$ cat src/rtl/param_sync_fifo_if.sv
// Handshake/status bundle for param_sync_fifo. The FIFO uses the slave
// modport and the producer/consumer side uses the master modport.
interface param_sync_fifo_if #(
  parameter int DATA_WIDTH = 32,
  parameter int DEPTH      = 8
);
  logic                     cs;
  logic                     wr_en;
  logic                     rd_en;
  logic                     flush;
  logic                     clr_err;
  logic [DATA_WIDTH-1:0]    data_in;
  logic [DATA_WIDTH-1:0]    data_out;
  logic [$clog2(DEPTH):0]   count;
  logic                     full;
  logic                     empty;
  logic                     almost_full;
  logic                     almost_empty;
  logic                     overflow;
  logic                     underflow;

  modport master (
    output cs, wr_en, rd_en, flush, clr_err, data_in,
    input  data_out, count, full, empty, almost_full, almost_empty,
           overflow, underflow
  );

  modport slave (
    input  cs, wr_en, rd_en, flush, clr_err, data_in,
    output data_out, count, full, empty, almost_full, almost_empty,
           overflow, underflow
  );
endinterface

$ cat src/rtl/param_sync_fifo.sv
// Parameterised synchronous FIFO with wrap-parity pointers, occupancy count,
// sticky overflow/underflow flags and optional first-word-fall-through output.
module param_sync_fifo #(
  parameter int DATA_WIDTH = 32,
  parameter int DEPTH      = 8,
  parameter int FWFT       = 0,
  parameter int AF_LEVEL   = DEPTH - 2,
  parameter int AE_LEVEL   = 2
) (
  input  logic                  clk,
  input  logic                  rst_n,
  param_sync_fifo_if.slave      bus
);
  localparam int AW = $clog2(DEPTH);
  localparam int PW = AW + 1;
  localparam logic [PW-1:0] PTR_ONE  = {{AW{1'b0}}, 1'b1};
  localparam logic [PW-1:0] DEPTH_C  = PW'(DEPTH);
  localparam logic [PW-1:0] AF_C     = PW'(AF_LEVEL);
  localparam logic [PW-1:0] AE_C     = PW'(AE_LEVEL);

  logic [DATA_WIDTH-1:0] r_mem [DEPTH];
  logic [PW-1:0]         r_wr_ptr;
  logic [PW-1:0]         r_rd_ptr;
  logic [PW-1:0]         r_count;
  logic                  r_ovf;
  logic                  r_unf;

  logic                  w_full;
  logic                  w_empty;
  logic                  w_flush;
  logic                  w_clr;
  logic                  w_wr_acc;
  logic                  w_rd_acc;
  logic                  w_ovf_set;
  logic                  w_unf_set;
  logic [AW-1:0]         w_wr_idx;
  logic [AW-1:0]         w_rd_idx;

  assign w_full    = (r_count == DEPTH_C);
  assign w_empty   = (r_count == {PW{1'b0}});
  assign w_flush   = bus.cs & bus.flush;
  assign w_clr     = bus.cs & bus.clr_err;
  // Flush overrides any same-cycle transfer, including the memory write.
  assign w_wr_acc  = bus.cs & bus.wr_en & ~w_full  & ~w_flush;
  assign w_rd_acc  = bus.cs & bus.rd_en & ~w_empty & ~w_flush;
  assign w_ovf_set = bus.cs & bus.wr_en & w_full;
  assign w_unf_set = bus.cs & bus.rd_en & w_empty;
  assign w_wr_idx  = r_wr_ptr[AW-1:0];
  assign w_rd_idx  = r_rd_ptr[AW-1:0];

  assign bus.count        = r_count;
  assign bus.full         = w_full;
  assign bus.empty        = w_empty;
  assign bus.almost_full  = (r_count >= AF_C);
  assign bus.almost_empty = (r_count <= AE_C);
  assign bus.overflow     = r_ovf;
  assign bus.underflow    = r_unf;

  // Storage array; deliberately not reset so a reset only abandons contents.
  always_ff @(posedge clk) begin
    if (w_wr_acc) begin
      r_mem[w_wr_idx] <= bus.data_in;
    end
  end

  // Pointers and occupancy.
  always_ff @(posedge clk or negedge rst_n) begin
    if (!rst_n) begin
      r_wr_ptr <= {PW{1'b0}};
      r_rd_ptr <= {PW{1'b0}};
      r_count  <= {PW{1'b0}};
    end else if (w_flush) begin
      r_wr_ptr <= {PW{1'b0}};
      r_rd_ptr <= {PW{1'b0}};
      r_count  <= {PW{1'b0}};
    end else begin
      r_wr_ptr <= w_wr_acc ? (r_wr_ptr + PTR_ONE) : r_wr_ptr;
      r_rd_ptr <= w_rd_acc ? (r_rd_ptr + PTR_ONE) : r_rd_ptr;
      case ({w_wr_acc, w_rd_acc})
        2'b10:   r_count <= r_count + PTR_ONE;
        2'b01:   r_count <= r_count - PTR_ONE;
        default: r_count <= r_count;
      endcase
    end
  end

  // Sticky error flags: a coincident set condition beats clr_err.
  always_ff @(posedge clk or negedge rst_n) begin
    if (!rst_n) begin
      r_ovf <= 1'b0;
      r_unf <= 1'b0;
    end else begin
      if (w_ovf_set)  r_ovf <= 1'b1;
      else if (w_clr) r_ovf <= 1'b0;
      else            r_ovf <= r_ovf;
      if (w_unf_set)  r_unf <= 1'b1;
      else if (w_clr) r_unf <= 1'b0;
      else            r_unf <= r_unf;
    end
  end

  generate
    if (FWFT != 0) begin : g_fwft
      assign bus.data_out = w_empty ? {DATA_WIDTH{1'b0}} : r_mem[w_rd_idx];
    end else begin : g_std
      logic [DATA_WIDTH-1:0] r_dout;
      // Registered read port: loads only on an accepted read.
      always_ff @(posedge clk or negedge rst_n) begin
        if (!rst_n) begin
          r_dout <= {DATA_WIDTH{1'b0}};
        end else if (w_rd_acc) begin
          r_dout <= r_mem[w_rd_idx];
        end else begin
          r_dout <= r_dout;
        end
      end
      assign bus.data_out = r_dout;
    end
  endgenerate
endmodule
$ cat src/flat_wrapper.sv
// flat-port wrapper written by rule: the top's interface ports become plain ports
module param_sync_fifo_flat 
#(
  parameter int DATA_WIDTH = 32,
  parameter int DEPTH      = 8,
  parameter int FWFT       = 0,
  parameter int AF_LEVEL   = DEPTH - 2,
  parameter int AE_LEVEL   = 2
)
  (clk, rst_n, bus_cs, bus_wr_en, bus_rd_en, bus_flush, bus_clr_err, bus_data_in, bus_data_out, bus_count, bus_full, bus_empty, bus_almost_full, bus_almost_empty, bus_overflow, bus_underflow);
  param_sync_fifo_if #(.DATA_WIDTH(DATA_WIDTH), .DEPTH(DEPTH)) bus_i ();
  input  logic clk;
  input  logic rst_n;
  input wire logic [$bits(bus_i.cs)-1:0] bus_cs;
  input wire logic [$bits(bus_i.wr_en)-1:0] bus_wr_en;
  input wire logic [$bits(bus_i.rd_en)-1:0] bus_rd_en;
  input wire logic [$bits(bus_i.flush)-1:0] bus_flush;
  input wire logic [$bits(bus_i.clr_err)-1:0] bus_clr_err;
  input wire logic [$bits(bus_i.data_in)-1:0] bus_data_in;
  output wire logic [$bits(bus_i.data_out)-1:0] bus_data_out;
  output wire logic [$bits(bus_i.count)-1:0] bus_count;
  output wire logic [$bits(bus_i.full)-1:0] bus_full;
  output wire logic [$bits(bus_i.empty)-1:0] bus_empty;
  output wire logic [$bits(bus_i.almost_full)-1:0] bus_almost_full;
  output wire logic [$bits(bus_i.almost_empty)-1:0] bus_almost_empty;
  output wire logic [$bits(bus_i.overflow)-1:0] bus_overflow;
  output wire logic [$bits(bus_i.underflow)-1:0] bus_underflow;
  assign bus_i.cs = bus_cs;
  assign bus_i.wr_en = bus_wr_en;
  assign bus_i.rd_en = bus_rd_en;
  assign bus_i.flush = bus_flush;
  assign bus_i.clr_err = bus_clr_err;
  assign bus_i.data_in = bus_data_in;
  assign bus_data_out = bus_i.data_out;
  assign bus_count = bus_i.count;
  assign bus_full = bus_i.full;
  assign bus_empty = bus_i.empty;
  assign bus_almost_full = bus_i.almost_full;
  assign bus_almost_empty = bus_i.almost_empty;
  assign bus_overflow = bus_i.overflow;
  assign bus_underflow = bus_i.underflow;
  param_sync_fifo #(.DATA_WIDTH(DATA_WIDTH), .DEPTH(DEPTH), .FWFT(FWFT), .AF_LEVEL(AF_LEVEL), .AE_LEVEL(AE_LEVEL)) u_core (.clk(clk), .rst_n(rst_n), .bus(bus_i));
endmodule
$ cat config.mk
export PLATFORM = asap7
export DESIGN_NAME = param_sync_fifo_flat
export DESIGN_NICKNAME = d
export VERILOG_FILES = /design/src/rtl/param_sync_fifo_if.sv /design/src/rtl/param_sync_fifo.sv /design/src/flat_wrapper.sv
export SDC_FILE = /design/constraint.sdc
export NUM_CORES = 1
export LEC_CHECK = 0
export ABC_CLOCK_PERIOD_IN_PS = 1031
export BUFFER_PORTS_ARGS = -buffer_cell BUFx2_ASAP7_75t_R
export CORE_UTILIZATION = 45
export CORNER = TC
export DETAILED_ROUTE_END_ITERATION = 7
export HOLD_SLACK_MARGIN = 6.0
export PLACE_DENSITY = 0.7
export SYNTH_ARGS = -nofsm -noshare
export SYNTH_HDL_FRONTEND = slang
export SYNTH_SLANG_ARGS = --single-unit
$ cat constraint.sdc
# times in ps, capacitances in fF
create_clock -name clk -period 1031 [get_ports clk]
set_input_delay 154.65 -clock clk [delete_from_list [all_inputs] [get_ports clk]]
set_output_delay 154.65 -clock clk [all_outputs]
set_load 5 [all_outputs]
==> out/qor.csv, run 1 <==
stage,metric,value,unit
synth,yosys_warnings,1,
synth,syn_area_per_cell,0.135,sq um
setup_path,critPathKind,reg -> reg,
synth,synth-seq-area-share,0.457,
placed_design,gp_congestion,0.518,
final_layout,layout_common_cells,"294 x NAND2x1, 256 x DFFHQNx1, 192 x OA21x2",
pwr,p_total,0.00116,W
run_status,outcome,"finished, final reports clean",
drt,drc_errors,0,
placed_design,dpl.cell_count,1660,
die,coreArea,437,sq um
pwr,power_leakage,181,nW
job,drv_cap,0,
die,row_count,77,
clock_network,cts_buffers,37,
setup_path,arrival,529,ps
setup_path,slowest_delay,93,ps
placed_design,postPlaceCellArea,201,sq um
placed_design,dpl.hpwl,1.93,mm
drt,wirelength,3.58,mm
global_routing,grt_pass1_wl,5.63,mm
global_routing,grt_pass1_vias,11100,
drt,drt-initial-drc-count,250,
sta,setup_tns,0,ps
setup_path,worstSetupStartpointType,register,
sta,period_needed,453,ps
die,fp.dieArea,533,sq um
clock_network,hold_buffers,0,
clock_network,cts_max_level,2,
sta,finalSetupViolCount,0,
drt,firstDrtPassIters,4,
final_layout,n_fill_cell,2185,
sta,clock_skew,8.29,ps
sta,maxSlewViolCount,0,
setup_path,path_max_fanout,37,
clock_network,clock_sinks,300,
setup_path,end_kind,register,
die,die_width,23.1,microns
setup_path,crit_chain,"AND4x1, NOR3x2, NAND2x1, FAx1, OA211x2, NOR2x1, AO22x1",
setup_path,path_buf_inv,0,
setup_path,critPathRequiredTime,1107,ps
final_layout,layout-drive-gt1-share,0.372,
clock_network,clkLatencyLatePin,96,ps
die,initial_utilization,0.458,
setup_path,path_delay_family,simple AND/OR/NAND/NOR gates,
global_routing,track_usage,0.0803,
final_layout,num_antenna_cells,0,
sta,hold_viol_final,0,
clock_network,cts-root-buf,BUFx4,
clock_network,post_cts_resized,0,
clock_network,clk_transition_reported_paths,16,ps
sta,fin_crit_sh,0.440,
sta,max_freq,2210,MHz
drt,vias_per_cell,7.19,
drt,wl_m4,247,microns
die,ioPinCount,81,
drt,ant_nets,0,
hold_path,hold_path_class,reg -> reg,
global_routing,grt_max_degree,127,
drt,m3WireLength,1.67,mm
drt,vias,12400,
final_layout,layout.cells.non_filler,1726,
synth,ys_seq_elements,300,
pwr,power_density,5550,nW/um^2
clock_network,clk_path_buf_depth,3,
final_layout,area_growth,4.85,%
sta,slew_headroom,0.0361,
drt,wire_per_inst,2.07,microns
clock_network,cts_tree,built,
sta,worst_pin_slew,308,ps
synth,netlist_area,200,sq um
drt,wl_m2,1.54,mm
die,die_h,23.1,microns
final_layout,final_nets,1585,
final_layout,layout_commonest_cell,NAND2x1,
clock_network,cts_setup_buffers,0,
global_routing,grt_overflow_total,0,
pwr,ir_drop,1780,uV
synth,syn_inst,1483,
setup_path,slowest_stage,DFFASRHQNx1,
sta,rsz0062_at_grt,false,
synth,synthDistinctLibCells,31,
placed_design,io_buffers,80,
final_layout,stdcell_area,210,sq um
## cells by family (layout without fill, tap and decap cells)
family	Yosys count	in the layout	synth area share
compound gates	432	432	0.230
xor+xnor	5	5	0.00401
fa+ha+maj	1	1	0.00102
buf+inv	287	333	0.101
flops	300	300	0.457
other cells	1	44	0.000219
simple gates	457	457	0.207
## cells in the mapped netlist
| master | n | area share |
|---|---|---|
| AO21x1 | 18 | 0.0079 |
| OAI21x1 | 2 | 0.0012 |
| AO32x1 | 3 | 0.0017 |
| NOR2x1 | 99 | 0.043 |
| NAND2x1 | 294 | 0.13 |
| XNOR2x2 | 4 | 0.0032 |
| AND4x2 | 3 | 0.0017 |
| BUFx12f | 14 | 0.018 |
| OR3x1 | 5 | 0.0022 |
| OA21x2 | 192 | 0.098 |
| XOR2x2 | 1 | 0.00080 |
| AND3x1 | 6 | 0.0026 |
| BUFx3 | 16 | 0.0070 |
| BUFx6f | 20 | 0.015 |
| NOR3x2 | 1 | 0.0015 |
| AO22x1 | 1 | 0.00066 |
| DFFASRHQNx1 | 44 | 0.083 |
| DFFHQNx1 | 256 | 0.37 |
| AND2x2 | 8 | 0.0035 |
| OA211x2 | 131 | 0.076 |
| NAND3x1 | 1 | 0.00080 |
| FAx1 | 1 | 0.0010 |
| TIEHIx1 | 1 | 0.00022 |
| INVx1 | 174 | 0.038 |
| AND4x1 | 1 | 0.00051 |
| OR5x1 | 33 | 0.019 |
| BUFx4f | 2 | 0.0012 |
| AO21x2 | 84 | 0.043 |
| BUFx2 | 61 | 0.022 |
| AO211x2 | 1 | 0.0012 |
| OR4x1 | 6 | 0.0031 |
## state kept, by name (all words and copies together), names as in the netlist
signal / cells
u_core.bus.count: 4
u_core.bus.data_out: 32
u_core.bus.overflow: 1
u_core.bus.underflow: 1
u_core.r_mem: 256
u_core.r_rd_ptr: 3
u_core.r_wr_ptr: 3
## worst reg2reg max path, delay by kind of cell, from the launching register on
family,cells,stage delay (ps)
compound gates,2,79
fa+ha+maj,1,47
flops,1,93
simple gates,4,214
## per-layer routing
layer  track usage  vias up  part of all wire
M7               0        -                 0
M6               0        0                 0
M5          0.0207        0             0.033
M4          0.0210      101             0.069
M3           0.156      448              0.47
M2           0.196     6896              0.43
M1               -     4966                 -
## worst paths after layout
kind / startpoint / to / slack (ps) / depth (start not counted)
max: u_core.bus.count[0] / u_core.bus.count[2] / 578 / 7
min: u_core.r_mem[7][27] / u_core.r_mem[7][27] / 66 / 2
max reg2reg: u_core.bus.count[0] / u_core.bus.count[2] / 578 / 7
min reg2reg: u_core.r_mem[7][27] / u_core.r_mem[7][27] / 66 / 2
max in group asynchronous: rst_n / u_core.bus.data_out[7] / 891 / 2
min in group asynchronous: rst_n / u_core.bus.data_out[25] / 93 / 2
## layout make-up
cell class | count | area [sq um] | area share
sequential | 300 | 91.3 | 0.435
multi-input combinational | 895 | 88.4 | 0.421
clock buffer | 63 | 8.65 | 0.0412
inverter | 174 | 7.61 | 0.0363
timing repair buffer | 93 | 7.14 | 0.0341
tap | 154 | 4.49 | 0.0214
tie | 44 | 1.92 | 0.00918
clock inverter | 3 | 0.219 | 0.00104
## metrics by stage
stage,worst slack (ps),hold slack [ps],utilization
floorplan,638,63.8,-
global placement,536,65.4,0.460
detailed placement,531,65.2,0.460
CTS,581,65.7,0.480
global route,560,66.9,0.480
finish,578,65.6,0.480
## report_power, final
| group | total [W] | switching, W | internal (W) |
|---|---|---|---|
| Clock | 0.000273 | 0.000121 | 0.000152 |
| Combinational | 0.000345 | 0.000162 | 0.000183 |
| Sequential | 0.000545 | 0.0000609 | 0.000484 |
| Total | 0.00116 | 0.000343 | 0.000820 |
Power figures use the tool's default switching activity.
==> inputs of run 2 (changes only) <==
--- a/config.mk
+++ b/config.mk
@@ -5,13 +5,13 @@
 export SDC_FILE = /design/constraint.sdc
 export NUM_CORES = 1
 export LEC_CHECK = 0
-export ABC_CLOCK_PERIOD_IN_PS = 1031
+export ABC_CLOCK_PERIOD_IN_PS = 370
 export BUFFER_PORTS_ARGS = -buffer_cell BUFx2_ASAP7_75t_R
 export CORE_UTILIZATION = 45
 export CORNER = TC
 export DETAILED_ROUTE_END_ITERATION = 7
 export HOLD_SLACK_MARGIN = 6.0
-export PLACE_DENSITY = 0.7
+export PLACE_DENSITY = 0.72
 export SYNTH_ARGS = -nofsm -noshare
 export SYNTH_HDL_FRONTEND = slang
 export SYNTH_SLANG_ARGS = --single-unit
==> constraint.sdc (replaced) <==
# times in ps, capacitances in fF
create_clock -name clk -period 370 [get_ports clk]
set_input_delay 55.5 -clock clk [delete_from_list [all_inputs] [get_ports clk]]
set_output_delay 55.5 -clock clk [all_outputs]
set_load 5 [all_outputs]
==> run 2 against run 1 <==
Against the previous run:
- the run now ends with slew limit, setup timing unresolved
- clock skew is 2.3 ps lower
- clock power grew to 2.8 times the previous value
- die area stayed put
- utilization is 2.3 points higher
- routed wire length is 6.6% higher
- worst hold slack worse by 50 ps
- sequential power grew to 2.8 times the previous value
- critical endpoint is now u_core.bus.data_out[23]
- largest cell class unchanged
- highest routed layer unchanged
==> out/qor.csv, run 2 (synthesized netlist as in run 1, its figures left out) <==
stage,metric,value,unit,change
die,die_width,23.1,microns,unchanged
sta,hold_viol_final,0,,unchanged
pwr,comb_power_share,0.304,,was 0.297
sta,maxSlewViolCount,74,,was 0
clock_network,cts_tree,built,,unchanged
clock_network,cts-root-buf,BUFx4,,unchanged
global_routing,grt_max_degree,203,,was 127
final_layout,stdcell_area,220,sq um,was 210 sq um
final_layout,layout_common_cells,"294 x NAND2x1, 256 x DFFHQNx1, 196 x BUFx2",,"was 294 x NAND2x1, 256 x DFFHQNx1, 192 x OA21x2"
drt,m3WireLength,1.77,mm,was 1.67 mm
pwr,ir_drop,4650,uV,was 1780 uV
final_layout,regMostFlops,u_core.r_mem,,unchanged
setup_path,path_buf_inv,1,,was 0
setup_path,worstSetupStartpointType,register,,unchanged
placed_design,postPlaceCellArea,203,sq um,was 201 sq um
setup_path,path_max_fanout,202,,was 37
final_layout,final_util,0.503,,was 0.480
drt,vias_per_cell,7.11,,was 7.19
clock_network,clkLatencyLatePin,99,ps,was 96 ps
drt,wl_m2,1.62,mm,was 1.54 mm
die,die_h,23.1,microns,unchanged
setup_path,slowest_stage,DFFASRHQNx1,,unchanged
global_routing,track_usage,0.0867,,was 0.0803
final_layout,layout_commonest_cell,NAND2x1,,unchanged
clock_network,clock_sinks,300,,unchanged
job,drv_cap,0,,unchanged
die,coreArea,437,sq um,unchanged
drt,ant_nets,0,,unchanged
clock_network,cts_setup_buffers,0,,unchanged
final_layout,area_growth,9.78,%,was 4.85%
setup_path,path_delay_family,simple AND/OR/NAND/NOR gates,,unchanged
drt,drt-initial-drc-count,231,,was 250
run_status,outcome,"finished, violations left",,"was finished, final reports clean"
global_routing,grt_pass1_wl,6.05,mm,was 5.63 mm
placed_design,io_buffers,80,,unchanged
sta,setup_tns,-61.6,ps,was 0 ps
drt,wl_m4,316,microns,was 247 microns
drt,vias,13100,,was 12400
drt,wire_per_inst,2.07,microns,about the same
hold_path,hold_path_class,in -> async,,was reg -> reg
sta,rsz0062_at_grt,false,,unchanged
drt,routed.top_layer,M5,,unchanged
pwr,p_clk_frac,0.235,,about the same
sta,slew_headroom,-0.0926,,was 0.0361
setup_path,critPathKind,reg -> reg,,unchanged
drt,firstDrtPassIters,4,,unchanged
clock_network,clk_path_buf_depth,3,,unchanged
die,ioPinCount,81,,unchanged
setup_path,arrival,458,ps,was 529 ps
clock_network,cts_buffers,37,,unchanged
final_layout,largest_reg_flops,256,,unchanged
pwr,p_int,0.00231,W,was 0.000820 W
setup_path,crit_chain,"BUFx24, NAND2x1, OA211x2, OR5x1, OA21x2",,"was AND4x1, NOR3x2, NAND2x1, FAx1, OA211x2, NOR2x1, AO22x1"
clock_network,clk_transition_reported_paths,16,ps,about the same
die,initial_utilization,0.458,,unchanged
pwr,pwr-share-seq,0.461,,was 0.469
pwr,switchingPower,0.000972,W,was 0.000343 W
run_status,violations,"slew limit, setup timing",,
final_layout,final_nets,1700,,was 1585
sta,worst_pin_slew,350,ps,was 308 ps
drt,drc_errors,0,,unchanged
sta,fin_crit_sh,1.03,,was 0.440
final_layout,num_antenna_cells,0,,unchanged
sta,finalSetupViolCount,11,,was 0
pwr,power_leakage,195,nW,was 181 nW
die,fp.dieArea,533,sq um,unchanged
final_layout,layout-drive-gt1-share,0.415,,was 0.372
die,row_count,77,,unchanged
sta,period_needed,382,ps,was 453 ps
sta,finalWorstSetupSlack,-11.7,ps,was 578 ps
drt,wirelength,3.82,mm,was 3.58 mm
setup_path,slowest_delay,74,ps,was 93 ps
setup_path,end_kind,register,,unchanged
pwr,power_density,15000,nW/um^2,was 5550 nW/um^2
global_routing,grt_overflow_total,0,,unchanged
global_routing,grt_pass1_vias,11900,,was 11100
setup_path,critPathRequiredTime,447,ps,was 1107 ps
sta,clock_skew,5.98,ps,was 8.29 ps
sta,max_freq,2620,MHz,was 2210 MHz
final_layout,n_fill_cell,2217,,was 2185
pwr,switching_share,0.296,,was 0.295
clock_network,cts_max_level,2,,unchanged
placed_design,dpl.hpwl,2.18,mm,was 1.93 mm
placed_design,gp_congestion,0.543,,was 0.518
[run 2: metrics by stage]
stage          hold WS [ps]  setup slack, ps  power [W]  cells
3_3_place_gp           65.3             31.2    0.00251   1676
6_report               15.7            -11.7    0.00329   1843
3_5_place_dp           65.2             23.1    0.00252   1676
5_1_grt                8.37             4.71    0.00339   1843
2_1_floorplan          34.3             21.0    0.00237   1526
4_1_cts                6.06             21.5    0.00330   1838
[run 2: cell type report]
type                       instances  area (sq um)  area share
clock buffer                      67          8.98      0.0409
clock inverter                     1        0.0729    0.000332
inverter                         174          7.61      0.0347
multi-input combinational        895          88.4       0.402
sequential                       300          91.3       0.416
tap                              154          4.49      0.0204
tie                               44          1.92     0.00876
timing repair buffer             208          16.8      0.0766
[run 2: repair_timing]
action | 4_1_cts | 5_1_grt
hold endpoints to repair | 266 | 17
gates resized for setup | 0 | 0
hold buffers | 94 | 5
[run 2: path summary, 6_finish.rpt]
kind	slack (ps)	startpoint	to	depth (start not counted)
max	-12	u_core.r_rd_ptr[1]	u_core.bus.data_out[23]	5
min	16	rst_n	u_core.bus.data_out[23]	2
max reg2reg	-12	u_core.r_rd_ptr[1]	u_core.bus.data_out[23]	5
min reg2reg	66	u_core.r_mem[3][30]	u_core.r_mem[3][30]	2
max in group asynchronous	301	rst_n	u_core.bus.data_out[4]	2
min in group clk	18	bus_data_in[4]	u_core.r_mem[1][4]	4
[run 2: power groups by stage]
stage / registers (W) / logic [W] / clock network [W]
floorplan: 0.00153 / 0.000847 / 0
global placement: 0.00154 / 0.000967 / 0
detailed placement: 0.00154 / 0.000974 / 0
CTS: 0.00152 / 0.000999 / 0.000782
global route: 0.00153 / 0.00105 / 0.000816
finish: 0.00152 / 0.000997 / 0.000773
[run 2: layer usage]
layer  GRT usage  vias to the layer above
M6             0                        0
M7             0                        -
M5        0.0220                        0
M2         0.218                     7246
M1             -                     5198
M3         0.166                      553
M4        0.0192                      106
==> inputs of run 3 (changes only) <==
==> constraint.sdc (replaced) <==
# times in ps, capacitances in fF
create_clock -name clk -period 370 [get_ports clk]
set_input_delay 18.5 -clock clk [delete_from_list [all_inputs] [get_ports clk]]
set_output_delay 18.5 -clock clk [all_outputs]
set_load 5 [all_outputs]
==> run 3 against run 2 <==
Against the previous run:
- the run now ends clean
- sequential power barely moved
- utilization rose by 1.2 points
- sequential cell count did not move
- non-clock buffer count rose by 80
- total power barely moved
- clock-buffer cell count fell by 5
- clock skew rose by 0.62 ps
- global-route usage barely moved
- highest routed layer unchanged
==> out/qor.csv, run 3 (synthesized netlist as in run 1, its figures left out) <==
stage,metric,value,unit,change
setup_path,critPathRequiredTime,452,ps,was 447 ps
sta,period_needed,349,ps,was 382 ps
hold_path,hold_path_class,in -> async,,unchanged
placed_design,gp_congestion,0.538,,was 0.543
global_routing,gr-usage-m2,0.211,,was 0.218
setup_path,worstSetupStartpointType,register,,unchanged
sta,worst_pin_slew,229,ps,was 350 ps
sta,clock_skew,6.60,ps,was 5.98 ps
global_routing,grt.m4_usage,0.0196,,was 0.0192
clock_network,post_cts_resized,0,,unchanged
global_routing,grt_overflow_total,0,,unchanged
clock_network,clk_transition_reported_paths,15,ps,was 16 ps
placed_design,dpl.hpwl,2.22,mm,was 2.18 mm
sta,finalSetupViolCount,0,,was 11
drt,firstDrtPassIters,4,,unchanged
sta,maxSlewViolCount,0,,was 74
placed_design,dpl.cell_count,1678,,was 1676
run_status,outcome,"finished, final reports clean",,"was finished, violations left"
final_layout,largest_reg_flops,256,,unchanged
setup_path,path_max_fanout,46,,was 202
final_layout,layout-drive-gt1-share,0.440,,was 0.415
placed_design,io_buffers,80,,unchanged
clock_network,cts_buffers,37,,unchanged
setup_path,critPathKind,reg -> reg,,unchanged
sta,setup_tns,0,ps,was -61.6 ps
pwr,power_density,14600,nW/um^2,was 15000 nW/um^2
global_routing,track_usage,0.0871,,was 0.0867
global_routing,grt_pass1_vias,12400,,was 11900
clock_network,cts_setup_buffers,0,,unchanged
clock_network,hold_buffers,174,,was 94
clock_network,clkLatencyLatePin,96,ps,was 99 ps
final_layout,num_antenna_cells,0,,unchanged
final_layout,final_util,0.515,,was 0.503
die,coreArea,437,sq um,unchanged
drt,vias_per_cell,6.92,,was 7.11
die,fp.dieArea,533,sq um,unchanged
setup_path,arrival,431,ps,was 458 ps
final_layout,area_growth,12.5,%,was 9.78%
drt,wire_per_inst,1.97,microns,was 2.07 microns
global_routing,grt_max_degree,169,,was 203
die,die_h,23.1,microns,unchanged
final_layout,n_fill_cell,2238,,was 2217
drt,drc_errors,0,,unchanged
pwr,power_leakage,201,nW,was 195 nW
setup_path,end_kind,register,,unchanged
sta,hold_viol_final,0,,unchanged
drt,ant_nets,0,,unchanged
final_layout,layout_commonest_cell,NAND2x1,,unchanged
clock_network,cts_max_level,2,,unchanged
final_layout,layout.cells.non_filler,1919,,was 1843
sta,slew_headroom,0.284,,was -0.0926
pwr,ir_drop,5520,uV,was 4650 uV
die,row_count,77,,unchanged
die,ioPinCount,81,,unchanged
die,die_width,23.1,microns,unchanged
clock_network,clock_sinks,300,,unchanged
sta,max_freq,2860,MHz,was 2620 MHz
global_routing,grt.m3_usage,0.175,,was 0.166
job,drv_cap,0,,unchanged
drt,drt-initial-drc-count,207,,was 231
global_routing,busiest_layer,M2,,unchanged
final_layout,final_nets,1780,,was 1700
die,initial_utilization,0.458,,unchanged
clock_network,clk_path_buf_depth,3,,unchanged
pwr,p_total,0.00329,W,about the same
clock_network,cts-root-buf,BUFx4,,unchanged
sta,fin_crit_sh,0.943,,was 1.03
final_layout,regMostFlops,u_core.r_mem,,unchanged
sta,rsz0062_at_grt,false,,unchanged
drt,wirelength,3.79,mm,was 3.82 mm
drt,vias,13300,,was 13100
clock_network,cts_tree,built,,unchanged
final_layout,layout_common_cells,"294 x NAND2x1, 275 x BUFx2, 256 x DFFHQNx1",,"was 294 x NAND2x1, 256 x DFFHQNx1, 196 x BUFx2"
global_routing,grt_pass1_wl,6.13,mm,was 6.05 mm
## run 3: changes by cell type in the layout (fill, tap and decap cells not counted)
cell and delta:
BUFx2 +79, BUFx4f -6, BUFx10 +3, BUFx3 +3
BUFx6f -2, BUFx8 -2, INVx3 +1
## run 3: area by class of cell
cell class	count	area (sq um)	share of cell area
flip-flops and latches	300	91.3	0.406
multi-input cells	895	88.4	0.393
repair buffers	288	22.7	0.101
clock buffers	62	8.41	0.0374
inverters	174	7.61	0.0338
well taps	154	4.49	0.0200
tie cells	44	1.92	0.00855
clock inverters	2	0.146	0.000648
## run 3: through the flow
step	setup slack (ps)	hold WS, ps	area, sq um
final	20.9	10.7	225
after global routing	12.0	6.76	225
after CTS	28.9	6.20	225
after detailed placement	36.0	49.0	204
after global placement	38.1	48.5	204
after floorplan	21.0	-2.66	202
## run 3: metal layers
metal | vias up | share of wire | wire length (microns)
M5 | 0 | 0.025 | 96
M3 | 482 | 0.48 | 1800
M7 | - | 0 | 0
M2 | 7340 | 0.43 | 1630
M4 | 96 | 0.068 | 257
M6 | 0 | 0 | 0
M1 | 5354 | - | -
## run 3: worst paths after layout
| check | start | to | slack [ps] | cells past startpoint |
|---|---|---|---|---|
| max | u_core.bus.count[2] | u_core.r_mem[6][17] | 21 | 7 |
| min | rst_n | u_core.bus.data_out[25] | 11 | 4 |
| max reg2reg | u_core.bus.count[2] | u_core.r_mem[6][17] | 21 | 7 |
| min reg2reg | u_core.r_mem[7][24] | u_core.r_mem[7][24] | 66 | 2 |
| max in group asynchronous | rst_n | u_core.bus.data_out[6] | 306 | 4 |
| min in group clk | bus_data_in[16] | u_core.r_mem[6][16] | 13 | 5 |
## run 3: critical path, cell delays in order (launching register included)
cell	delay, ps
DFFASRHQNx1	87
AND3x1	36
AO211x2	37
OR4x1	48
BUFx6f	40
NAND2x1	24
OA21x2	24
BUFx2	18
## run 3: where the power goes
| group | internal (W) | switching (W) |
|---|---|---|
| clock network | 0.000412 | 0.000337 |
| logic | 0.000550 | 0.000473 |
| registers | 0.00135 | 0.000164 |
